This run uses the IHP SG13G2 PDK with a modified .lib file. The gates' delay, capacitance and power values were changed, so the results differ from those of the original IHP SG13G2. The other PDK files (.lef, .gds, wire RC) are unchanged.

`config.mk`:
```
export PLATFORM = ihp-sg13g2
export DESIGN_NAME = wb_burst_master
export DESIGN_NICKNAME = d
export VERILOG_FILES = /design/src/rtl/wb_burst_pkg.sv /design/src/rtl/wb_burst_master_tmo.sv /design/src/rtl/wb_burst_master.sv
export SDC_FILE = /design/constraint.sdc
export NUM_CORES = 1
export LEC_CHECK = 0
export CORE_ASPECT_RATIO = 1.4
export CORE_MARGIN = 25
export CORE_UTILIZATION = 30
export CTS_CLUSTER_DIAMETER = 50
export DETAILED_ROUTE_END_ITERATION = 6
export DONT_BUFFER_PORTS = 1
export LIB_FILES = /design/modified/sg13g2_stdcell_typ_1p20V_25C.lib
export RECOVER_POWER = 25
export SLEW_MARGIN = 20
export SYNTH_ARGS = -nofsm -noshare
export SYNTH_HDL_FRONTEND = slang
export SYNTH_SLANG_ARGS = --single-unit
```
`constraint.sdc`:
```
create_clock -name clk -period 2 [get_ports clk]
set_clock_uncertainty 0.1 [all_clocks]
set_input_delay 0 -clock clk [delete_from_list [all_inputs] [get_ports clk]]
set_output_delay 0 -clock clk [all_outputs]
set_load 0.005 [all_outputs]
```
`src/rtl/wb_burst_pkg.sv`:
```
// Shared types for the Wishbone burst master: opcodes, response status,
// FSM states and the transaction record used on the transactor side.
package wb_burst_pkg;

  localparam int TIMEOUT_DEFAULT = 4000;

  typedef enum logic [1:0] {
    OP_WRITE = 2'd0,
    OP_READ  = 2'd1,
    OP_IDLE  = 2'd2
  } op_e;

  typedef enum logic [1:0] {
    STAT_OK      = 2'd0,
    STAT_ERR     = 2'd1,
    STAT_TIMEOUT = 2'd2
  } status_e;

  typedef enum logic [2:0] {
    S_IDLE,
    S_WDATA,
    S_BUS,
    S_RESP,
    S_DRAIN
  } state_e;

  typedef struct packed {
    logic [31:0] addr;
    logic [31:0] data;
    op_e         op;
    logic [3:0]  len;
  } txn_t;

  // Opcode 3 is reserved and behaves like IDLE.
  function automatic op_e decode_op(input logic [1:0] raw);
    case (raw)
      2'd0:    return OP_WRITE;
      2'd1:    return OP_READ;
      default: return OP_IDLE;
    endcase
  endfunction

endpackage

```
`src/rtl/wb_burst_master_tmo.sv`:
```
// Strobe watchdog: counts cycles with run high; expired marks the last
// permitted cycle so an ack arriving in that same cycle still wins.
module wb_timeout_ctr
  import wb_burst_pkg::*;
#(
  parameter int TIMEOUT_CYC = TIMEOUT_DEFAULT
) (
  input  logic clk,
  input  logic rst_n,
  input  logic run,
  input  logic clear,
  output logic expired
);

  localparam int CW = $clog2(TIMEOUT_CYC + 1);
  localparam logic [CW-1:0] CNT_LAST = CW'(TIMEOUT_CYC - 1);
  localparam logic [CW-1:0] CNT_MAX  = CW'(TIMEOUT_CYC);

  logic [CW-1:0] cnt_q, cnt_d;

  always_comb begin
    cnt_d = cnt_q;
    if (clear) begin
      cnt_d = '0;
    end else if (run && (cnt_q != CNT_MAX)) begin
      cnt_d = cnt_q + CW'(1);
    end
  end

  always_ff @(posedge clk or negedge rst_n) begin
    if (!rst_n) cnt_q <= '0;
    else        cnt_q <= cnt_d;
  end

  assign expired = run && (cnt_q == CNT_LAST);

endmodule

```
`src/rtl/wb_burst_master.sv`:
```
// Wishbone classic burst master. States: IDLE wait req | WDATA fetch write
// beat | BUS stb high | RESP hold response | DRAIN drop unused write beats.
module wb_burst_master
  import wb_burst_pkg::*;
#(
  parameter int ADDR_W      = 32,
  parameter int DATA_W      = 32,
  parameter int MAX_BURST   = 16,
  parameter int ADDR_STEP   = 1,
  parameter int TIMEOUT_CYC = TIMEOUT_DEFAULT
) (
  input  logic                         clk,
  input  logic                         rst_n,
  input  logic                         req_valid,
  output logic                         req_ready,
  input  logic [1:0]                   req_op,
  input  logic [ADDR_W-1:0]            req_addr,
  input  logic [$clog2(MAX_BURST)-1:0] req_len,
  input  logic                         wd_valid,
  output logic                         wd_ready,
  input  logic [DATA_W-1:0]            wd_data,
  output logic                         rsp_valid,
  input  logic                         rsp_ready,
  output logic [DATA_W-1:0]            rsp_data,
  output logic [1:0]                   rsp_status,
  output logic                         rsp_last,
  output logic                         wb_cyc,
  output logic                         wb_stb,
  output logic                         wb_we,
  output logic [ADDR_W-1:0]            wb_adr,
  output logic [DATA_W-1:0]            wb_dat_o,
  output logic [DATA_W/8-1:0]          wb_sel,
  input  logic [DATA_W-1:0]            wb_dat_i,
  input  logic                         wb_ack,
  input  logic                         wb_err
);

  localparam int LEN_W = $clog2(MAX_BURST);

  state_e              state_q, state_d;
  op_e                 op_q, op_d, req_op_e;
  status_e             status_q, status_d;
  logic [ADDR_W-1:0]   addr_q, addr_d;
  logic [LEN_W-1:0]    len_q, len_d, beat_q, beat_d, beat_nx;
  logic [DATA_W-1:0]   wdat_q, wdat_d, rdat_q, rdat_d;
  logic                last_q, last_d, abort_q, abort_d, cyc_q, cyc_d;
  logic                beat_final, bus_active, tmo_clear, expired;

  assign req_op_e   = decode_op(req_op);
  assign beat_final = (beat_q == len_q);
  assign beat_nx    = beat_q + LEN_W'(1);
  assign bus_active = (state_q == S_BUS);
  assign tmo_clear  = !bus_active;

  wb_timeout_ctr #(.TIMEOUT_CYC(TIMEOUT_CYC)) u_tmo (
    .clk     (clk),
    .rst_n   (rst_n),
    .run     (bus_active),
    .clear   (tmo_clear),
    .expired (expired)
  );

  always_ff @(posedge clk or negedge rst_n) begin
    if (!rst_n) begin
      state_q  <= S_IDLE;
      op_q     <= OP_WRITE;
      status_q <= STAT_OK;
      addr_q   <= '0;
      len_q    <= '0;
      beat_q   <= '0;
      wdat_q   <= '0;
      rdat_q   <= '0;
      last_q   <= 1'b0;
      abort_q  <= 1'b0;
      cyc_q    <= 1'b0;
    end else begin
      state_q  <= state_d;
      op_q     <= op_d;
      status_q <= status_d;
      addr_q   <= addr_d;
      len_q    <= len_d;
      beat_q   <= beat_d;
      wdat_q   <= wdat_d;
      rdat_q   <= rdat_d;
      last_q   <= last_d;
      abort_q  <= abort_d;
      cyc_q    <= cyc_d;
    end
  end

  always_comb begin
    state_d  = state_q;
    op_d     = op_q;
    status_d = status_q;
    addr_d   = addr_q;
    len_d    = len_q;
    beat_d   = beat_q;
    wdat_d   = wdat_q;
    rdat_d   = rdat_q;
    last_d   = last_q;
    abort_d  = abort_q;
    cyc_d    = cyc_q;
    case (state_q)
      S_IDLE: if (req_valid) begin
        op_d     = req_op_e;
        addr_d   = req_addr;
        len_d    = req_len;
        beat_d   = '0;
        rdat_d   = '0;
        status_d = STAT_OK;
        last_d   = 1'b0;
        abort_d  = 1'b0;
        cyc_d    = 1'b0;
        case (req_op_e)
          OP_WRITE: state_d = S_WDATA;
          OP_READ:  state_d = S_BUS;
          default: begin
            state_d = S_RESP;
            last_d  = 1'b1;
          end
        endcase
      end
      S_WDATA: if (wd_valid) begin
        wdat_d  = wd_data;
        state_d = S_BUS;
      end
      S_BUS: begin
        if (wb_err) begin
          status_d = STAT_ERR;
          rdat_d   = '0;
          last_d   = 1'b1;
          abort_d  = 1'b1;
          cyc_d    = 1'b0;
          state_d  = S_RESP;
        end else if (wb_ack) begin
          status_d = STAT_OK;
          rdat_d   = (op_q == OP_READ) ? wb_dat_i : '0;
          last_d   = beat_final;
          cyc_d    = !beat_final;
          state_d  = S_RESP;
        end else if (expired) begin
          status_d = STAT_TIMEOUT;
          rdat_d   = '0;
          last_d   = 1'b1;
          abort_d  = 1'b1;
          cyc_d    = 1'b0;
          state_d  = S_RESP;
        end
      end
      S_RESP: if (rsp_ready) begin
        if (!last_q) begin
          addr_d  = addr_q + ADDR_W'(ADDR_STEP);
          beat_d  = beat_nx;
          state_d = (op_q == OP_WRITE) ? S_WDATA : S_BUS;
        end else if (abort_q && (op_q == OP_WRITE) && !beat_final) begin
          state_d = S_DRAIN;
        end else begin
          state_d = S_IDLE;
        end
      end
      // beat_q walks up to len_q so the wd stream loses exactly the unused beats.
      S_DRAIN: if (wd_valid) begin
        beat_d = beat_nx;
        if (beat_nx == len_q) state_d = S_IDLE;
      end
      default: state_d = S_IDLE;
    endcase
  end

  always_comb begin
    req_ready  = (state_q == S_IDLE);
    wd_ready   = (state_q == S_WDATA) || (state_q == S_DRAIN);
    rsp_valid  = (state_q == S_RESP);
    rsp_data   = rdat_q;
    rsp_status = status_q;
    rsp_last   = last_q;
    wb_stb     = bus_active;
    wb_cyc     = bus_active || cyc_q;
    wb_we      = bus_active && (op_q == OP_WRITE);
    wb_adr     = addr_q;
    wb_dat_o   = wdat_q;
    wb_sel     = '1;
  end

endmodule

```
`ihp-sg13g2_excerpts/config.mk`:
```
# Some lines of ihp-sg13g2/config.mk
# A value set with ?= is a default, which the design's own settings replace.
export DONT_USE_CELLS += \
sg13g2_lgcp_1 \
sg13g2_sighold \
sg13g2_slgcp_1 \
sg13g2_dfrbp_2
export IO_PLACER_V ?= Metal2
export IO_PLACER_H ?= Metal3
export CORE_MARGIN ?= 17.5
export PLACE_DENSITY ?= 0.65
export MIN_ROUTING_LAYER    ?= Metal2
export MAX_ROUTING_LAYER    ?= Metal5
```
`ihp-sg13g2_excerpts/tech.lef`:
```
# Some lines of ihp-sg13g2/lef/sg13g2_tech.lef
LAYER Metal2
  TYPE ROUTING ;
  DIRECTION VERTICAL ;
  PITCH 0.48 ;
  WIDTH 0.20 ;
END Metal2
LAYER Metal3
  TYPE ROUTING ;
  DIRECTION HORIZONTAL ;
  PITCH 0.42 ;
  WIDTH 0.20 ;
END Metal3
LAYER Metal4
  TYPE ROUTING ;
  DIRECTION VERTICAL ;
  PITCH 0.48 ;
  WIDTH 0.20 ;
END Metal4
LAYER Metal5
  TYPE ROUTING ;
  DIRECTION HORIZONTAL ;
  PITCH 0.42 ;
  WIDTH 0.20 ;
END Metal5
# Some lines of ihp-sg13g2/lef/sg13g2_stdcell.lef
SITE CoreSite
  CLASS CORE ;
  SIZE 0.48 BY 3.78 ;
END CoreSite
```
`ihp-sg13g2_excerpts/setRC.tcl`:
```
# Some lines of ihp-sg13g2/setRC.tcl
# Resistance in kohm and capacitance in pF, per um of wire. Final timing uses extracted values instead.
set_layer_rc -layer Metal2 -resistance 2.53519E-03 -capacitance 1.69121E-04
set_layer_rc -layer Metal3 -resistance 1.54329E-03 -capacitance 1.82832E-04
set_layer_rc -layer Metal4 -resistance 6.31424E-04 -capacitance 1.66454E-04
set_layer_rc -layer Metal5 -resistance 6.84051E-04 -capacitance 8.57431E-05
set_wire_rc -signal -resistance 2.07259E-03 -capacitance 1.73072E-04
set_wire_rc -clock -resistance 2.48603E-03 -capacitance 1.44812E-04
```
`ihp-sg13g2_excerpts/modified/cells.lib`:
```
/* modified .lib: these are not the original PDK's values */
/* An excerpt, not the whole library; the values are the modified ones that the flow read. Cells:
   for some kinds of gate, the type with the most instances after synthesis of run 1. Some cells of
   the worst setup path after layout of run 1 are included. Delay tables are given for some arcs of
   that path, cut to the rows and columns near its slews and loads. Of an arc's conditions, only
   those that set its delay on the path are kept. Further tables are examples, with their first few
   index points only. Everything else is left out. */
/* /design/modified/sg13g2_stdcell_typ_1p20V_25C.lib (modified) */
library (sg13g2_stdcell_typ_1p20V_25C) {
  delay_model : table_lookup;
  capacitive_load_unit (1,pf);
  leakage_power_unit : "1pW";
  time_unit : "1ns";
  voltage_unit : "1V";
  nom_voltage : 1.2;
  power_lut_template (POWER_7x7ds1) {
    variable_1 : input_transition_time;
    variable_2 : total_output_net_capacitance;
  }
  lu_table_template (TIMING_DELAY_7x7ds1) {
    variable_1 : input_net_transition;
    variable_2 : total_output_net_capacitance;
  }
  power_lut_template (passive_POWER_7x1ds1) {
    variable_1 : input_transition_time;
  }
  cell (sg13g2_a21oi_1) {
    area : 9.072;
    cell_leakage_power : 80.1339;
    pin (Y) {
      direction : "output";
      function : "!((A1*A2)+B1)";
    }
    pin (A1) {
      direction : "input";
      capacitance : 0.00340573;
      rise_capacitance : 0.00337409;
      fall_capacitance : 0.00343737;
    }
    pin (A2) {
      direction : "input";
      capacitance : 0.00344592;
      rise_capacitance : 0.00349828;
      fall_capacitance : 0.00339357;
    }
    pin (B1) {
      direction : "input";
      capacitance : 0.00325247;
      rise_capacitance : 0.00333214;
      fall_capacitance : 0.0031728;
    }
  }
  cell (sg13g2_a221oi_1) {
    area : 14.5152;
    pin (Y) {
      direction : "output";
      function : "!((A1*A2)+(B1*B2)+C1)";
      timing () {
        related_pin : "B2";
        timing_sense : negative_unate;
        timing_type : combinational;
        when : "(A1 * !A2 * B1 * !C1)";
        cell_rise (TIMING_DELAY_7x7ds1) {
          index_1 ("0.0186, 0.0966");
          index_2 ("0.001, 0.0234");
          values ( \
            "0.105189, 0.300762", \
            "0.133542, 0.330838" \
          );
        }
      }
    }
    pin (A1) {
      direction : "input";
      capacitance : 0.0033522;
      rise_capacitance : 0.00332361;
      fall_capacitance : 0.00338079;
    }
    pin (A2) {
      direction : "input";
      capacitance : 0.00339279;
      rise_capacitance : 0.00344736;
      fall_capacitance : 0.00333823;
    }
    pin (B1) {
      direction : "input";
      capacitance : 0.00330472;
      rise_capacitance : 0.00329532;
      fall_capacitance : 0.00331412;
    }
    pin (B2) {
      direction : "input";
      capacitance : 0.00341327;
      rise_capacitance : 0.00348633;
      fall_capacitance : 0.00334021;
    }
    pin (C1) {
      direction : "input";
      capacitance : 0.00322717;
      rise_capacitance : 0.00331471;
      fall_capacitance : 0.00313963;
    }
  }
  cell (sg13g2_and2_1) {
    area : 9.072;
    cell_leakage_power : 86.6943;
    pin (X) {
      direction : "output";
      function : "(A*B)";
    }
    pin (A) {
      direction : "input";
      capacitance : 0.00284767;
      rise_capacitance : 0.00284969;
      fall_capacitance : 0.00284563;
    }
    pin (B) {
      direction : "input";
      capacitance : 0.00284045;
      rise_capacitance : 0.00290024;
      fall_capacitance : 0.00278067;
    }
  }
  cell (sg13g2_and4_1) {
    area : 14.5152;
    pin (X) {
      direction : "output";
      function : "(A*B*C*D)";
      timing () {
        related_pin : "C";
        timing_sense : positive_unate;
        timing_type : combinational;
        cell_rise (TIMING_DELAY_7x7ds1) {
          index_1 ("0.0966, 0.174");
          index_2 ("0.001, 0.0234, 0.039, 0.0648");
          values ( \
            "0.193502, 0.292037, 0.345655, 0.431066", \
            "0.218962, 0.318851, 0.372614, 0.458393" \
          );
        }
      }
    }
    pin (A) {
      direction : "input";
      capacitance : 0.00265414;
      rise_capacitance : 0.00263917;
      fall_capacitance : 0.00266912;
    }
    pin (B) {
      direction : "input";
      capacitance : 0.00279528;
      rise_capacitance : 0.00283389;
      fall_capacitance : 0.00275667;
    }
    pin (C) {
      direction : "input";
      capacitance : 0.00279013;
      rise_capacitance : 0.00283917;
      fall_capacitance : 0.0027411;
    }
    pin (D) {
      direction : "input";
      capacitance : 0.00279905;
      rise_capacitance : 0.00285865;
      fall_capacitance : 0.00273943;
    }
  }
  cell (sg13g2_buf_1) {
    area : 7.2576;
    cell_leakage_power : 102.595;
    pin (X) {
      direction : "output";
      function : "A";
    }
    pin (A) {
      direction : "input";
      capacitance : 0.0026029;
      rise_capacitance : 0.00263664;
      fall_capacitance : 0.00256916;
    }
  }
  cell (sg13g2_buf_4) {
    area : 14.5152;
    pin (X) {
      direction : "output";
      function : "A";
      timing () {
        related_pin : "A";
        timing_sense : positive_unate;
        timing_type : combinational;
        cell_fall (TIMING_DELAY_7x7ds1) {
          index_1 ("0.0186, 0.0966");
          index_2 ("0.001, 0.0936");
          values ( \
            "0.0799291, 0.162107", \
            "0.127802, 0.21127" \
          );
        }
      }
    }
    pin (A) {
      direction : "input";
      capacitance : 0.00425747;
      rise_capacitance : 0.00443808;
      fall_capacitance : 0.00407688;
    }
  }
  cell (sg13g2_dfrbpq_1) {
    area : 48.9888;
    cell_leakage_power : 581.988;
    pin (Q) {
      direction : "output";
      function : "IQ";
      timing () {
        related_pin : "CLK";
        timing_sense : non_unate;
        timing_type : rising_edge;
        cell_rise (TIMING_DELAY_7x7ds1) {
          index_1 ("0.0186, 0.0966");
          index_2 ("0.001, 0.0234, 0.039");
          values ( \
            "0.162564, 0.230418, 0.275467", \
            "0.201638, 0.27009, 0.315259" \
          );
        }
      }
    }
    pin (CLK) {
      direction : "input";
      capacitance : 0.0026312;
      rise_capacitance : 0.00282088;
      fall_capacitance : 0.00240989;
      internal_power () {
        rise_power (passive_POWER_7x1ds1) {
          index_1 ("0.0186, 0.0966, 0.174");
          values ( \
            "0.00618621, 0.00596988, 0.00598466" \
          );
        }
      }
    }
    pin (D) {
      direction : "input";
      capacitance : 0.00134864;
      rise_capacitance : 0.00133905;
      fall_capacitance : 0.00135823;
    }
    pin (RESET_B) {
      direction : "input";
      capacitance : 0.00483233;
      rise_capacitance : 0.00484176;
      fall_capacitance : 0.00482446;
    }
    ff (IQ,IQN) {
      clear : "RESET_B'";
      clocked_on : "CLK";
      next_state : "D";
    }
  }
  cell (sg13g2_inv_1) {
    area : 5.4432;
    cell_leakage_power : 86.3144;
    pin (Y) {
      direction : "output";
      function : "!(A)";
      timing () {
        related_pin : "A";
        timing_sense : negative_unate;
        timing_type : combinational;
        cell_rise (TIMING_DELAY_7x7ds1) {
          index_1 ("0.0186, 0.0966, 0.174");
          index_2 ("0.001, 0.0234, 0.039");
          values ( \
            "0.0238551, 0.0984804, 0.148639", \
            "0.0462067, 0.14776, 0.199917", \
            "0.0573728, 0.186795, 0.245035" \
          );
        }
      }
    }
    pin (A) {
      direction : "input";
      capacitance : 0.00255203;
      rise_capacitance : 0.00259809;
      fall_capacitance : 0.00250598;
    }
  }
  cell (sg13g2_mux2_1) {
    area : 18.144;
    cell_leakage_power : 234.022;
    pin (X) {
      direction : "output";
      function : "(!S*A0)+(S*A1)";
      timing () {
        related_pin : "A0";
        timing_sense : positive_unate;
        timing_type : combinational;
        cell_rise (TIMING_DELAY_7x7ds1) {
          index_1 ("0.0186, 0.0966, 0.174");
          index_2 ("0.001, 0.0234");
          values ( \
            "0.143861, 0.272455", \
            "0.208528, 0.337729", \
            "0.252534, 0.383361" \
          );
        }
      }
      internal_power () {
        related_pin : "S";
        rise_power (POWER_7x7ds1) {
          index_1 ("0.0186, 0.0966");
          index_2 ("0.001, 0.0234, 0.039");
          values ( \
            "0.0084414, 0.00879535, 0.00882093", \
            "0.00835645, 0.00869246, 0.00874677" \
          );
        }
      }
    }
    pin (A0) {
      direction : "input";
      capacitance : 0.00269713;
      rise_capacitance : 0.00273832;
      fall_capacitance : 0.00265594;
    }
    pin (A1) {
      direction : "input";
      capacitance : 0.00279807;
      rise_capacitance : 0.00283909;
      fall_capacitance : 0.00275705;
    }
    pin (S) {
      direction : "input";
      capacitance : 0.0048988;
      rise_capacitance : 0.00494369;
      fall_capacitance : 0.00485391;
    }
  }
  cell (sg13g2_nand2_1) {
    area : 7.2576;
    cell_leakage_power : 64.9965;
    pin (Y) {
      direction : "output";
      function : "!(A*B)";
    }
    pin (A) {
      direction : "input";
      capacitance : 0.00294365;
      rise_capacitance : 0.00298619;
      fall_capacitance : 0.0029011;
    }
    pin (B) {
      direction : "input";
      capacitance : 0.00303768;
      rise_capacitance : 0.00315795;
      fall_capacitance : 0.0029174;
    }
  }
  cell (sg13g2_nand4_1) {
    area : 10.8864;
    pin (Y) {
      direction : "output";
      function : "!(A*B*C*D)";
      timing () {
        related_pin : "D";
        timing_sense : negative_unate;
        timing_type : combinational;
        cell_fall (TIMING_DELAY_7x7ds1) {
          index_1 ("0.0186, 0.0966, 0.174");
          index_2 ("0.001, 0.0234");
          values ( \
            "0.102866, 0.323504", \
            "0.134905, 0.359581", \
            "0.15686, 0.388661" \
          );
        }
      }
    }
    pin (A) {
      direction : "input";
      capacitance : 0.00292845;
      rise_capacitance : 0.00296052;
      fall_capacitance : 0.00289637;
    }
    pin (B) {
      direction : "input";
      capacitance : 0.00307055;
      rise_capacitance : 0.00316912;
      fall_capacitance : 0.00297196;
    }
    pin (C) {
      direction : "input";
      capacitance : 0.00308965;
      rise_capacitance : 0.00320119;
      fall_capacitance : 0.00297811;
    }
    pin (D) {
      direction : "input";
      capacitance : 0.00305933;
      rise_capacitance : 0.0031837;
      fall_capacitance : 0.00293497;
    }
  }
  cell (sg13g2_nor2_1) {
    area : 7.2576;
    cell_leakage_power : 82.0943;
    pin (Y) {
      direction : "output";
      function : "!(A+B)";
      timing () {
        related_pin : "A";
        timing_sense : negative_unate;
        timing_type : combinational;
        cell_rise (TIMING_DELAY_7x7ds1) {
          index_1 ("0.0186, 0.0966, 0.174");
          index_2 ("0.001, 0.0234, 0.039");
          values ( \
            "0.0427869, 0.176375, 0.26795", \
            "0.0669228, 0.208121, 0.300003", \
            "0.0800374, 0.23582, 0.328875" \
          );
        }
      }
    }
    pin (A) {
      direction : "input";
      capacitance : 0.00377044;
      rise_capacitance : 0.0037351;
      fall_capacitance : 0.00380578;
    }
    pin (B) {
      direction : "input";
      capacitance : 0.00361963;
      rise_capacitance : 0.00371103;
      fall_capacitance : 0.00352822;
    }
  }
  cell (sg13g2_o21ai_1) {
    area : 9.072;
    cell_leakage_power : 131.706;
    pin (Y) {
      direction : "output";
      function : "!((A1+A2)*B1)";
      timing () {
        related_pin : "A1";
        timing_sense : negative_unate;
        timing_type : combinational;
        cell_rise (TIMING_DELAY_7x7ds1) {
          index_1 ("0.0186, 0.0966");
          index_2 ("0.001, 0.0234, 0.039");
          values ( \
            "0.118309, 0.39582, 0.585842", \
            "0.168766, 0.453177, 0.643699" \
          );
        }
      }
      internal_power () {
        related_pin : "B1";
        rise_power (POWER_7x7ds1) {
          index_1 ("0.0186, 0.0966");
          index_2 ("0.001, 0.0234");
          values ( \
            "0.00117378, 0.00152972", \
            "0.00106748, 0.00136613" \
          );
        }
      }
    }
    pin (A1) {
      direction : "input";
      capacitance : 0.00350641;
      rise_capacitance : 0.00360275;
      fall_capacitance : 0.00341008;
    }
    pin (A2) {
      direction : "input";
      capacitance : 0.00347422;
      rise_capacitance : 0.00366864;
      fall_capacitance : 0.00327981;
    }
    pin (B1) {
      direction : "input";
      capacitance : 0.00333802;
      rise_capacitance : 0.0034316;
      fall_capacitance : 0.00324443;
    }
  }
  cell (sg13g2_or2_1) {
    area : 9.072;
    cell_leakage_power : 88.4691;
    pin (X) {
      direction : "output";
      function : "(A+B)";
      timing () {
        related_pin : "A";
        timing_sense : positive_unate;
        timing_type : combinational;
        cell_fall (TIMING_DELAY_7x7ds1) {
          index_1 ("0.0186, 0.0966");
          index_2 ("0.001, 0.0234");
          values ( \
            "0.143729, 0.243933", \
            "0.189236, 0.290715" \
          );
        }
      }
    }
    pin (A) {
      direction : "input";
      capacitance : 0.00261688;
      rise_capacitance : 0.00260686;
      fall_capacitance : 0.00262688;
    }
    pin (B) {
      direction : "input";
      capacitance : 0.00243495;
      rise_capacitance : 0.0024899;
      fall_capacitance : 0.00237999;
    }
  }
  cell (sg13g2_or4_1) {
    area : 14.5152;
    pin (X) {
      direction : "output";
      function : "(A+B+C+D)";
      timing () {
        related_pin : "C";
        timing_sense : positive_unate;
        timing_type : combinational;
        cell_fall (TIMING_DELAY_7x7ds1) {
          index_1 ("0.0966, 0.174, 0.3294");
          index_2 ("0.001, 0.0234");
          values ( \
            "0.297391, 0.432672", \
            "0.330508, 0.467113", \
            "0.383203, 0.524429" \
          );
        }
      }
    }
    pin (A) {
      direction : "input";
      capacitance : 0.00274312;
      rise_capacitance : 0.00275708;
      fall_capacitance : 0.00272916;
    }
    pin (B) {
      direction : "input";
      capacitance : 0.00264698;
      rise_capacitance : 0.00268419;
      fall_capacitance : 0.00260978;
    }
    pin (C) {
      direction : "input";
      capacitance : 0.00261225;
      rise_capacitance : 0.00266629;
      fall_capacitance : 0.00255823;
    }
    pin (D) {
      direction : "input";
      capacitance : 0.00252523;
      rise_capacitance : 0.00263576;
      fall_capacitance : 0.00241469;
    }
  }
  cell (sg13g2_tiehi) {
    area : 7.2576;
    cell_leakage_power : 52.8402;
    pin (L_HI) {
      direction : "output";
      function : "1";
    }
  }
  cell (sg13g2_xnor2_1) {
    area : 14.5152;
    cell_leakage_power : 144.128;
    pin (Y) {
      direction : "output";
      function : "!(A^B)";
      timing () {
        related_pin : "A";
        timing_sense : non_unate;
        timing_type : combinational;
        cell_rise (TIMING_DELAY_7x7ds1) {
          index_1 ("0.0186, 0.0966, 0.174");
          index_2 ("0.001, 0.0234, 0.039");
          values ( \
            "0.0538521, 0.184551, 0.273584", \
            "0.0811184, 0.216397, 0.30579", \
            "0.0980567, 0.243903, 0.334069" \
          );
        }
      }
    }
    pin (A) {
      direction : "input";
      capacitance : 0.00618397;
      rise_capacitance : 0.00622048;
      fall_capacitance : 0.00614746;
    }
    pin (B) {
      direction : "input";
      capacitance : 0.00559714;
      rise_capacitance : 0.00562057;
      fall_capacitance : 0.00557371;
    }
  }
}
```
The following results are with the modified .lib, not the original.
# ---- Word level (Yosys, flattened, before mapping)
# Cells that the tools add are included.
dict set report totals {
  register_bits 126
  in_bits 109
  output_inout_bits 109
  elab_cells 109
}
dict set report classes {
  n_addsub 3
  n_eq_ne 21
  mux 50
  reduce_logical 23
}
# op count
set op_table {}
lappend op_table {{$mux 32} 8}
lappend op_table {{$pmux 32 s2} 2}
lappend op_table {{$add 32x1->32 const B} 1}
lappend op_table {{$mux 3} 10}
lappend op_table {{$mux 12} 2}
lappend op_table {{$mux 4} 4}
lappend op_table {{$pmux 3 s5} 1}
lappend op_table {{$add 12x1->12 const B} 1}
lappend op_table {{$eq 12x12->1 const B} 1}
lappend op_table {{$ne 12x12->1 const B} 1}
lappend op_table {{$pmux 2 s2} 3}
lappend op_table {{$pmux 4 s3} 1}
lappend op_table {{$mux 1} 11}
lappend op_table {{$mux 2} 5}
lappend op_table {{$ne 2x2->1 const B} 5}
lappend op_table {{$eq 4x4->1} 2}
lappend op_table {{$reduce_and 4->1} 2}
lappend op_table {{$eq 2x1->1 const B} 3}
lappend op_table {{$eq 3x2->1 const B} 2}
lappend op_table {{$logic_not 2->1} 3}
lappend op_table {{$pmux 1 s2} 3}
lappend op_table {{$reduce_and 6->1} 1}
lappend op_table {{$logic_and 1x1->1} 5}
lappend op_table {{$reduce_and 5->1} 1}
lappend op_table {{other kinds (15)} 19}

# ---- Logic depth before layout (Yosys ltp)
# Gate-level depths: netlist of run 1.
dict set report depth {
  word_depth 7
  ltp_mapped 9
  ltp_nobuf 6
}

# ---- Hierarchy
# A second synthesis of run 1 with hierarchy kept.
dict set report hier_totals {
  hier_cells 655
  area_unflattened_um2 11479.4
}
# mod instances cells_each area_per_inst_um2 seq_area_each_um2
set by_module_without_submodules {}
lappend by_module_without_submodules {wb_burst_master 1 583 10249.3 5584.7}
lappend by_module_without_submodules {wb_timeout_ctr 1 72 1230.2 587.9}

# ---- Worst setup path before layout of run 1
# OpenSTA, ideal clock, no wires.
dict set report synth_timing {
  path_kind {flip-flop to flip-flop}
  startpoint {reg addr_q[3] (netlist: wb_adr[3])}
  endpoint {reg addr_q[28] (netlist: wb_adr[28])}
  setup_ns 0.143
  arrival_ns 1.482
  t_required_ns 1.757
  setup_slack_ns 0.275
  stages_incl_launch_ff 9
  path_buffers 3
  synth_period_minus_slack_ns 1.725
  path_cell_list {dfrbpq_1 and3_1 buf_4 nand4_1 buf_4 or4_1 buf_4 or2_1 a221oi_1}
}
dict set report synth_between {
  elab_chain_cells 4
}
# item line_no
set synth_lines {}
lappend synth_lines {{start, declared} wb_burst_master.sv:43} ;# logic [ADDR_W-1:0] addr_q, addr_d;
lappend synth_lines {{start signal, assigned} wb_burst_master.sv:80} ;# addr_q <= addr_d;
lappend synth_lines {{$add 32x1->32} wb_burst_master.sv:152} ;# addr_d = addr_q + ADDR_W'(ADDR_STEP);
lappend synth_lines {{$mux 32} wb_burst_master.sv:151} ;# if (!last_q) begin
lappend synth_lines {{$mux 32} wb_burst_master.sv:150} ;# S_RESP: if (rsp_ready) begin
lappend synth_lines {{$pmux 32 s2} wb_burst_master.sv:103} ;# case (state_q)
# No other way between the ends. The select of a mux whose other input is x is not followed.
# A chain may end at the register's enable or synchronous reset.

# ---- Worst setup path after layout of run 1
dict set report layout_timing {
  startpoint {reg addr_q[19] (netlist: wb_adr[19])}
  endpoint {reg addr_q[28] (netlist: wb_adr[28])}
}
# Same word-level chain as after synthesis.

# ---- The excerpt's cells in the synthesized netlist of run 1
# cell_type count total_area_um2
set synth_cells_by_type {}
lappend synth_cells_by_type {dfrbpq_1 126 6172.6}
lappend synth_cells_by_type {o21ai_1 80 725.8}
lappend synth_cells_by_type {inv_1 51 277.6}
lappend synth_cells_by_type {nand2_1 50 362.9}
lappend synth_cells_by_type {nor2_1 47 341.1}
lappend synth_cells_by_type {mux2_1 39 707.6}
lappend synth_cells_by_type {a21oi_1 31 281.2}
lappend synth_cells_by_type {buf_1 21 152.4}
lappend synth_cells_by_type {and2_1 20 181.4}
lappend synth_cells_by_type {nand4_1 16 174.2}
lappend synth_cells_by_type {xnor2_1 10 145.2}
lappend synth_cells_by_type {buf_4 8 116.1}
lappend synth_cells_by_type {or2_1 8 72.6}
lappend synth_cells_by_type {a221oi_1 6 87.1}
lappend synth_cells_by_type {and4_1 5 72.6}
lappend synth_cells_by_type {or4_1 5 72.6}
lappend synth_cells_by_type {tiehi 1 7.3}
lappend synth_cells_by_type {{other types (18)} 149 1641.5}
lappend synth_cells_by_type {total 673 11591.6}

# ---- Slew, load and delay along the final worst setup path of run 1
# Extracted parasitics: loads include the wires, and delays are computed at the effective capacitance, not at the whole load.
dict set report layout_launch {
  path_kind {flip-flop to flip-flop}
  launch_clk_at_ns 0.5130
}
# cell_type pins edge_in_out input_wire_delay_ns in_slew_ns output_load_pF arc_delay_ns t_out_ns
set layout_path_arcs {}
lappend layout_path_arcs {dfrbpq_1 {CLK to Q} {rise to rise} 0.0000 0.0316 0.0324 0.2627 0.7757}
lappend layout_path_arcs {and4_1 {C to X} {rise to rise} 0.0004 0.1423 0.0268 0.3194 1.0955}
lappend layout_path_arcs {nand4_1 {D to Y} {rise to fall} 0.0006 0.1495 0.0149 0.2926 1.3887}
lappend layout_path_arcs {or4_1 {C to X} {fall to fall} 0.0003 0.2452 0.0072 0.3929 1.7820}
lappend layout_path_arcs {buf_4 {A to X} {fall to fall} 0.0001 0.0878 0.0308 0.1487 1.9308}
lappend layout_path_arcs {or2_1 {A to X} {fall to fall} 0.0012 0.0496 0.0039 0.1750 2.1069}
lappend layout_path_arcs {a221oi_1 {B2 to Y} {fall to rise} 0.0000 0.0490 0.0045 0.1466 2.2536}
dict set report layout_capture {
  arrival_ns 2.2536
  t_required_ns 2.2664
  setup_slack_ns 0.0128
}

The following results are with the modified .lib, not the original.
==> flow_summary_export.csv, run 1 <==
group,metric,value,unit
placed_design,place_congestion,0.535,
drt,routed_wl,31000,um
clock_tree,clkSinkCount,126,
timing,timing.final.ws_setup,0.0128,ns
grt,grt_antenna_before_repair,0,
floorplanning,fp.dieH,283,um
timing,hold_slack,-0.505,ns
synth,synthDominantCellAreaShare,53.3,%
clock_tree,htree_levels,5,
clock_tree,cts_root_buf,"buf_8",
finish,drive_gt1_share,11.1,%
drt,drc_errors,0,
finish,diodes,0,
placed_design,dp_cells,701,
run,maxCapViolations,0,
power_and_ir_drop,power.internal,5760,uW
grt,grt_pass1_vias,5734,
clock_tree,clk_pin_slew,0.03,ns
synth,synth.mux.area_fraction,6.28,%
finish,multi_input_area,0.00459,mm2
synth,synth_comb_area_leader,"simple AND/OR/NAND/NOR gates",
critical_path,r2r_cells,6,
timing,max_freq,0.503,GHz
outcome,status,"finished, violations left",
floorplanning,die_w,216,um
synth,synth_xor_area_share,1.75,%
grt,grt_max_degree,127,
critical_path,crit_required,2.27,ns
power_and_ir_drop,power.share.clock,36.9,%
floorplanning,start_util,30.4,%
finish,final_util,40.3,%
floorplanning,rows,61,
power_and_ir_drop,sw_frac_of_total,34.0,%
grt,overflow,0,
synth,yosysTopAreaCell,"dfrbpq_1",
timing,max_slew_margin,84.3,%
power_and_ir_drop,p_per_area,566,mW/mm2
finish,final_cell_mix,"dfrbpq_1 (126), dlygate4sd3_1 (126), o21ai_1 (80)",
critical_path,end_kind,"flop",
power_and_ir_drop,finalPower,8720,uW
timing,drv_fanout,1,
timing,fin_crit,1.99,ns
timing,hold_viol,126,
timing,rsz0062_at_grt,"yes",
finish,nets,991,
grt,grt_usage,6.61,%
synth,synth_compound_area_share,11.8,%
grt,grt_pass1_wl,45300,um
power_and_ir_drop,p_seq_share,36.1,%
drt,vias_per_cell,6.45,
drt,firstDrtPassIters,4,
synth,netlist_instances,673,
timing,setup_violations,0,
timing,worstMarginPinSlew,0.395,ns
synth,synth_area,0.0116,mm2
synth,syn_avg_cell_area,17.2,um2
drt,wl_per_cell,35.2,um
synth,synth-simple-area-share,19.5,%
synth,synth_cell_types,35,
critical_path,startpoint_type,"flop",
power_and_ir_drop,ir_drop,0.00691,V
outcome,violations,"negative hold slack, max-fanout violations",
worst_hold_path,hp-class,"primary input to asynchronous set/reset pin",
clock_tree,clk_latency,0.52,ns
drt,antenna_left,0,
clock_tree,clk_path_buf_depth,3,
finish,regArea,0.00617,mm2
floorplanning,nWellTaps,0,
timing,slew_violations,0,
synth,synth-seq-area-share,53.3,%
power_and_ir_drop,p_comb_share,27.0,%
placed_design,dp_hpwl,22600,um
synth,synth_area_leaders,"dfrbpq_1 (53%), o21ai_1 (6.3%), mux2_1 (6.1%)",
finish,nFillCells,2283,
synth,ys_ff_latch,126,
drt,drtIter0Drc,417,
floorplanning,ios,218,
placed_design,portBuffers,0,
critical_path,cp.arrival,2.25,ns
critical_path,worstPathMaxFanout,6,
timing,fin_tns_setup,0,ns
synth,synth-main-ff-cell,"dfrbpq_1",
finish,area_growth,32.8,%
power_and_ir_drop,leakagePower,1.43,uW
finish,stdcell_count,882,
floorplanning,design.die.area,0.0611,mm2
power_and_ir_drop,switchingPower,2960,uW
floorplanning,coreArea,0.0382,mm2
critical_path,critical_path_class,"flop to flop",
clock_tree,cts_tree,"built",
drt,num_vias,5686,
clock_tree,numCtsBuffers,49,
placed_design,place_ws,0.0636,ns
synth,yosys_warnings,1,
timing,timing.final.crit_share,99.4,%
-- stage by stage --
step           hold slack (ns)  cell area, um2
6_report                -0.505           15400
5_1_grt                 -0.499           15400
4_1_cts                 -0.467           15300
3_5_place_dp            0.0365           11700
3_3_place_gp            0.0306           11700
2_1_floorplan         0.000889           11600
-- per-layer routing --
| metal | up-vias | track usage, % | wire, um |
|---|---|---|---|
| Metal1 | 2820 | - | - |
| Metal4 | 4 | 0.355 | 1380 |
| Metal2 | 2685 | 17.5 | 17200 |
| Metal5 | - | 0 | 13 |
| Metal3 | 177 | 9.49 | 12500 |
-- Yosys cell counts (8+ instances only) --
cell type,count
a21o_1,9
a21oi_1,31
a22oi_1,15
and2_1,20
and3_1,8
buf_1,21
buf_2,14
buf_4,8
dfrbpq_1,126
inv_1,51
mux2_1,39
nand2_1,50
nand2_2,12
nand2b_1,14
nand3_1,28
nand4_1,16
nor2_1,47
nor2b_1,9
nor3_1,10
nor4_1,9
o21ai_1,80
or2_1,8
xnor2_1,10
-- state kept, by name, indices dropped and copies added, names as in the netlist, 2 cells and up --
signal / flops
state_q: 3
op_q: 2
wb_dat_o: 32
wb_adr: 32
u_tmo.cnt_q: 12
beat_q: 4
rsp_data: 32
len_q: 4
rsp_status: 2
-- timing repair --
| item | CTS | global route |
|---|---|---|
| endpoints found under the hold margin | 239 | 128 |
| resized for setup | 0 | 11 |
| hold buffers | 124 | 2 |
| setup buffers | 0 | 4 |
| setup endpoints to repair | 0 | 41 |
-- final cells by class --
type                    count  area share (%)
tie cells                   4           0.189
clock buffers              51            9.87
repair buffers            205            18.2
flip-flops and latches    126            40.1
inverters                  53            1.90
multi-input cells         443            29.8
-- critical path, stage by stage (launching register included) --
cell	delay, ns
dfrbpq_1	0.26
and4_1	0.32
nand4_1	0.29
or4_1	0.39
buf_4	0.15
or2_1	0.17
a221oi_1	0.15
-- worst paths after layout --
path,to,slack [ns],start
hold / removal,wb_dat_o[24],-0.50,rst_n
setup / recovery,wb_adr[28],0.01,wb_adr[19]
max in group asynchronous,wb_adr[0],2.19,rst_n
setup reg to reg,wb_adr[28],0.01,wb_adr[19]
hold reg to reg,abort_q,0.23,abort_q
min in group clk,wb_adr[21],0.03,req_addr[21]
-- kinds of logic (layout without fill, tap and decap cells) --
group | after synthesis | in the layout
AOI/OAI and AO/OA | 141 | 141
other | 1 | 4
buffers and inverters | 103 | 309
xor gates and xnor gates | 14 | 14
muxes | 40 | 40
DFF | 126 | 126
and+or+nand+nor | 248 | 248
-- power groups by stage --
stage | combinational, uW | sequential (uW) | clock (uW)
CTS | 2340 | 3160 | 3250
floorplan | 1600 | 2930 | 0
global route | 2650 | 3240 | 3390
finish | 2360 | 3140 | 3220
detailed placement | 2180 | 3170 | 0
global placement | 2140 | 3160 | 0
Note: power is estimated with default switching activity, not from simulation.
==> run 2, diff against run 1 <==
--- a/config.mk
+++ b/config.mk
@@ -7,11 +7,12 @@
 export LEC_CHECK = 0
 export CORE_ASPECT_RATIO = 1.4
 export CORE_MARGIN = 25
-export CORE_UTILIZATION = 30
+export CORE_UTILIZATION = 62
 export CTS_CLUSTER_DIAMETER = 50
 export DETAILED_ROUTE_END_ITERATION = 6
 export DONT_BUFFER_PORTS = 1
 export LIB_FILES = /design/modified/sg13g2_stdcell_typ_1p20V_25C.lib
+export PLACE_DENSITY = 0.84
 export RECOVER_POWER = 25
 export SLEW_MARGIN = 20
 export SYNTH_ARGS = -nofsm -noshare
The following results are with the modified .lib, not the original.
==> flow_summary_export.csv, run 2 (synthesis results as in run 1) <==
group,metric,value,unit
outcome,status,"finished, violations left",
outcome,violations,"negative hold slack, max-fanout violations, negative setup slack",
critical_path,max_stage_delay,0.30,ns
grt,overflow,0,
drt,routed_wl,33100,um
timing,setup_violations,1,
clock_tree,clk_pin_slew,0.03,ns
finish,fin_area,0.0151,mm2
timing,worstMarginPinSlew,0.395,ns
floorplanning,rows,42,
placed_design,place_area,0.0115,mm2
clock_tree,clk_path_buf_depth,3,
finish,area_growth,29.9,%
critical_path,crit_family,"buffers and inverters",
power_and_ir_drop,ir_drop,0.00761,V
placed_design,place_congestion,0.585,
critical_path,cp.arrival,2.22,ns
finish,drive_gt1_share,11.1,%
finish,final_util,82.7,%
clock_tree,clkSinkCount,126,
finish,diodes,0,
floorplanning,nWellTaps,0,
power_and_ir_drop,p_comb_share,26.1,%
critical_path,end_kind,"flop",
floorplanning,start_util,63.6,%
power_and_ir_drop,leakagePower,0.346,uW
power_and_ir_drop,switchingPower,3140,uW
power_and_ir_drop,power.internal,5690,uW
power_and_ir_drop,power.share.clock,37.0,%
floorplanning,fp.dieH,212,um
placed_design,dp_hpwl,21100,um
grt,grt_usage,12.4,%
floorplanning,design.die.area,0.0351,mm2
timing,max_freq,0.498,GHz
placed_design,dp_cells,689,
clock_tree,cts_tree,"built",
critical_path,path_cells,"buf_1, nand4_1, o21ai_1, buf_4, buf_4, nand2_1, o21ai_1",
drt,vias_per_cell,7.16,
drt,drc_errors,0,
power_and_ir_drop,sw_frac_of_total,35.6,%
floorplanning,die_w,166,um
clock_tree,cts_hold_buf,112,
drt,drtIter0Drc,648,
grt,grt_pass1_vias,5892,
timing,fin_crit,2.01,ns
finish,nets,971,
run,maxCapViolations,0,
timing,timing.final.crit_share,100,%
worst_hold_path,hp-class,"primary input to asynchronous set/reset pin",
clock_tree,cts_root_buf,"buf_8",
critical_path,critical_path_class,"flop to flop",
timing,max_slew_margin,84.3,%
critical_path,worstPathMaxFanout,8,
grt,grt_max_degree,127,
clock_tree,numCtsBuffers,49,
timing,drv_fanout,1,
critical_path,crit_required,2.21,ns
finish,stdcell_count,862,
finish,final_cell_mix,"dfrbpq_1 (119), dlygate4sd3_1 (112), o21ai_1 (80)",
drt,firstDrtPassIters,5,
floorplanning,ios,218,
critical_path,cp_num_buf_inv,3,
timing,hold_slack,-0.494,ns
clock_tree,clk_latency,0.51,ns
timing,timing.final.ws_setup,-0.00713,ns
critical_path,startpoint_type,"flop",
grt,grt_antenna_before_repair,0,
drt,antenna_left,0,
floorplanning,coreArea,0.0182,mm2
power_and_ir_drop,p_per_area,586,mW/mm2
drt,num_vias,6175,
timing,hold_viol,126,
clock_tree,htree_levels,5,
placed_design,portBuffers,0,
drt,wl_per_cell,38.4,um
power_and_ir_drop,p_seq_share,36.9,%
grt,grt_pass1_wl,47700,um
critical_path,worst_path_max_delay_cell,"o21ai_1",
timing,slew_violations,0,
finish,layout_commonest_cell,"dfrbpq_1",
[run 2: cell count changes in the layout (fill, tap and decap cells not counted), moves of 4 or more]
| cell | delta |
|---|---|
| dfrbpq_2 | +7 |
| dlygate4sd3_1 | -14 |
| dfrbpq_1 | -7 |
| buf_8 | -4 |
| buf_1 | +6 |
| buf_2 | -9 |
[run 2: metal layers]
metal | vias to the layer above | wire length [um] | global-route usage, %
Metal4 | 10 | 2390 | 0.979
Metal5 | - | 32 | 0
Metal2 | 3016 | 18200 | 34.0
Metal3 | 369 | 12500 | 16.7
Metal1 | 2780 | - | -
[run 2: repair_timing]
item,CTS,global route
endpoints found under the setup margin,3,44
endpoints found under the hold margin,239,126
resized for setup,0,27
setup buffers,2,8
pin swaps,1,10
[run 2: stage by stage]
stage	power (uW)	setup TNS [ns]	setup slack, ns
final	8830	-0.00713	-0.00713
after floorplan	4530	0	0.275
after global placement	5050	0	0.141
after CTS	8580	0	0.0242
after detailed placement	5180	0	0.0274
after global routing	9230	-0.629	-0.130
[run 2: area by class of cell]
cell class	instances	area (um2)
inverter	53	292
fill	525	3150
timing repair buffer	185	2450
sequential	126	6190
tie	4	29.0
multi-input combinational	443	4590
clock buffer	51	1520
[run 2: path summary, 6_finish.rpt]
| path | from | endpoint | slack (ns) | cells after the start |
|---|---|---|---|---|
| max in group asynchronous | rst_n | wb_adr[21] | 2.19 | 0 |
| worst min-delay path | rst_n | rsp_data[12] | -0.49 | 0 |
| worst min register to register | abort_q | abort_q | 0.23 | 1 |
| worst max-delay path | state_q[1] | rsp_data[10] | -0.007 | 7 |
| worst max register to register | state_q[1] | rsp_data[10] | -0.007 | 7 |
| min in group clk | req_addr[0] | wb_adr[0] | 0.02 | 3 |
[run 2: power by group through the flow]
| stage | registers [uW] | clock network (uW) | logic [uW] |
|---|---|---|---|
| 2_1_floorplan | 2930 | 0 | 1600 |
| 3_3_place_gp | 3200 | 0 | 1840 |
| 3_5_place_dp | 3240 | 0 | 1940 |
| 4_1_cts | 3240 | 3220 | 2130 |
| 5_1_grt | 3340 | 3370 | 2520 |
| 6_report | 3260 | 3260 | 2310 |
==> run 3, diff against run 2 <==
--- a/config.mk
+++ b/config.mk
@@ -5,9 +5,11 @@
 export SDC_FILE = /design/constraint.sdc
 export NUM_CORES = 1
 export LEC_CHECK = 0
+export CELL_PAD_IN_SITES_DETAIL_PLACEMENT = 1
+export CELL_PAD_IN_SITES_GLOBAL_PLACEMENT = 2
 export CORE_ASPECT_RATIO = 1.4
-export CORE_MARGIN = 25
-export CORE_UTILIZATION = 62
+export CORE_MARGIN = 22
+export CORE_UTILIZATION = 40
 export CTS_CLUSTER_DIAMETER = 50
 export DETAILED_ROUTE_END_ITERATION = 6
 export DONT_BUFFER_PORTS = 1
The following results are with the modified .lib, not the original.
==> flow_summary_export.csv, run 3 (synthesis results as in run 1) <==
group,metric,value,unit
floorplanning,nWellTaps,0,
finish,nets,977,
timing,setup_violations,0,
critical_path,startpoint_type,"flop",
timing,max_slew_margin,86.0,%
clock_tree,numCtsBuffers,49,
drt,antenna_left,0,
drt,wl_metal4,1120,um
drt,firstDrtPassIters,4,
timing,worstMarginPinSlew,0.352,ns
clock_tree,cts_root_buf,"buf_8",
placed_design,place_area,0.0117,mm2
run,maxCapViolations,0,
power_and_ir_drop,leakagePower,0.830,uW
timing,drv_fanout,1,
drt,vias_per_cell,6.69,
floorplanning,coreArea,0.0288,mm2
finish,diodes,0,
drt,metal3WireLength,12100,um
power_and_ir_drop,p_comb_share,27.2,%
power_and_ir_drop,power.internal,5740,uW
finish,fin_area,0.0151,mm2
timing,max_freq,0.521,GHz
finish,area_growth,30.7,%
outcome,status,"finished, violations left",
critical_path,cp.arrival,2.15,ns
drt,wl_per_cell,37.3,um
grt,grt_pass1_wl,48300,um
placed_design,portBuffers,0,
floorplanning,ios,218,
finish,drive_gt1_share,11.1,%
grt,grt_pass1_vias,5959,
timing,hold_viol,126,
grt,grt_max_degree,127,
drt,drtIter0Drc,397,
power_and_ir_drop,switchingPower,3070,uW
grt,overflow,0,
drt,num_vias,5811,
clock_tree,cts_tree,"built",
clock_tree,cts_hold_buf,111,
critical_path,worstPathMaxFanout,6,
timing,timing.final.crit_share,96.0,%
finish,nFillCells,1834,
placed_design,place_congestion,0.595,
power_and_ir_drop,p_per_area,581,mW/mm2
floorplanning,rows,53,
clock_tree,clk_pin_slew,0.03,ns
timing,hold_slack,-0.507,ns
drt,routed_wl,32400,um
critical_path,critical_path_class,"flop to flop",
outcome,violations,"negative hold slack, max-fanout violations",
floorplanning,fp.dieH,245,um
power_and_ir_drop,sw_frac_of_total,34.8,%
clock_tree,clk_path_buf_depth,3,
clock_tree,clk_latency,0.52,ns
timing,slew_violations,0,
clock_tree,clkSinkCount,126,
finish,layout_commonest_cell,"dfrbpq_1",
critical_path,r2r_cells,8,
timing,rsz0062_at_grt,"yes",
critical_path,end_kind,"flop",
timing,fin_crit,1.92,ns
worst_hold_path,hp-class,"primary input to asynchronous set/reset pin",
floorplanning,start_util,40.3,%
grt,grt_usage,9.31,%
drt,drt-metal2-wl,19100,um
floorplanning,design.die.area,0.0461,mm2
finish,final_cell_mix,"dfrbpq_1 (125), dlygate4sd3_1 (111), o21ai_1 (80)",
placed_design,dp_hpwl,22700,um
grt,grt_antenna_before_repair,0,
power_and_ir_drop,p_seq_share,36.1,%
power_and_ir_drop,power.share.clock,36.7,%
critical_path,reg2reg_to,"rsp_data[25]",
floorplanning,die_w,188,um
critical_path,crit_required,2.23,ns
power_and_ir_drop,ir_drop,0.00617,V
critical_path,r2r_setup_slack,0.08,ns
drt,drc_errors,0,
clock_tree,htree_levels,5,
power_and_ir_drop,finalPower,8810,uW
critical_path,r2r-start,"state_q[2]",
==> run 3: changes by cell type in the layout (fill, tap and decap cells not counted), sizes merged <==
cell and delta:
buf +7, dlygate4sd3 -1
==> run 3: per-stage QoR <==
step	cells	setup TNS [ns]	setup WS (ns)	utilization, %
floorplan	676	0	0.275	-
global placement	695	0	0.0705	40.7
detailed placement	695	-0.0120	-0.0120	40.7
CTS	858	0	0.00816	52.3
global route	868	-0.0313	-0.0197	52.7
finish	868	0	0.0805	52.7
==> run 3: power groups by stage <==
stage	combinational [uW]	sequential, uW	clock, uW
floorplan	1600	2930	0
global placement	2050	3160	0
detailed placement	2150	3190	0
CTS	2320	3170	3240
global route	2670	3260	3400
finish	2390	3180	3230
==> run 3: worst max path at each step <==
stage | startpoint | to | slack (ns) | cells past startpoint
after floorplan | wb_adr[3] | wb_adr[28] | 0.27 | 8
after global routing | state_q[2] | rsp_data[11] | -0.02 | 8
after global placement | wb_adr[20] | wb_adr[31] | 0.07 | 5
final | state_q[2] | rsp_data[25] | 0.08 | 8
after CTS | state_q[0] | rsp_data[11] | 0.008 | 8
after detailed placement | state_q[0] | rsp_data[11] | -0.01 | 8
==> run 3: worst max-delay path, cell delays in order, from the launching register on <==
cell and delay (ns):
dfrbpq_1 0.25, nor2_2 0.15, nand4_1 0.21, o21ai_1 0.28, buf_4 0.25, buf_1 0.12
buf_1 0.17, nand2_2 0.09, o21ai_1 0.11
==> run 3: layer usage <==
metal	global-route usage, %	share of wire [%]	vias to the layer above
Metal5	0	0.0062	-
Metal4	0.221	3.5	2
Metal3	12.1	37	168
Metal2	26.7	59	2845
Metal1	-	-	2796
==> run 3: timing repair <==
action / 4_1_cts / 5_1_grt
resized for setup: 1 / 15
setup endpoints to repair: 5 / 57
pin swaps: 1 / 9
hold endpoints to repair: 239 / 126
setup buffers: 1 / 10
==> run 3: area by class of cell <==
type	count	area (um2)	share of cell area (%)
inverters	53	292	1.93
flip-flops and latches	126	6170	40.8
multi-input cells	443	4580	30.2
clock buffers	51	1520	10.0
repair buffers	191	2560	16.9
tie cells	4	29.0	0.192
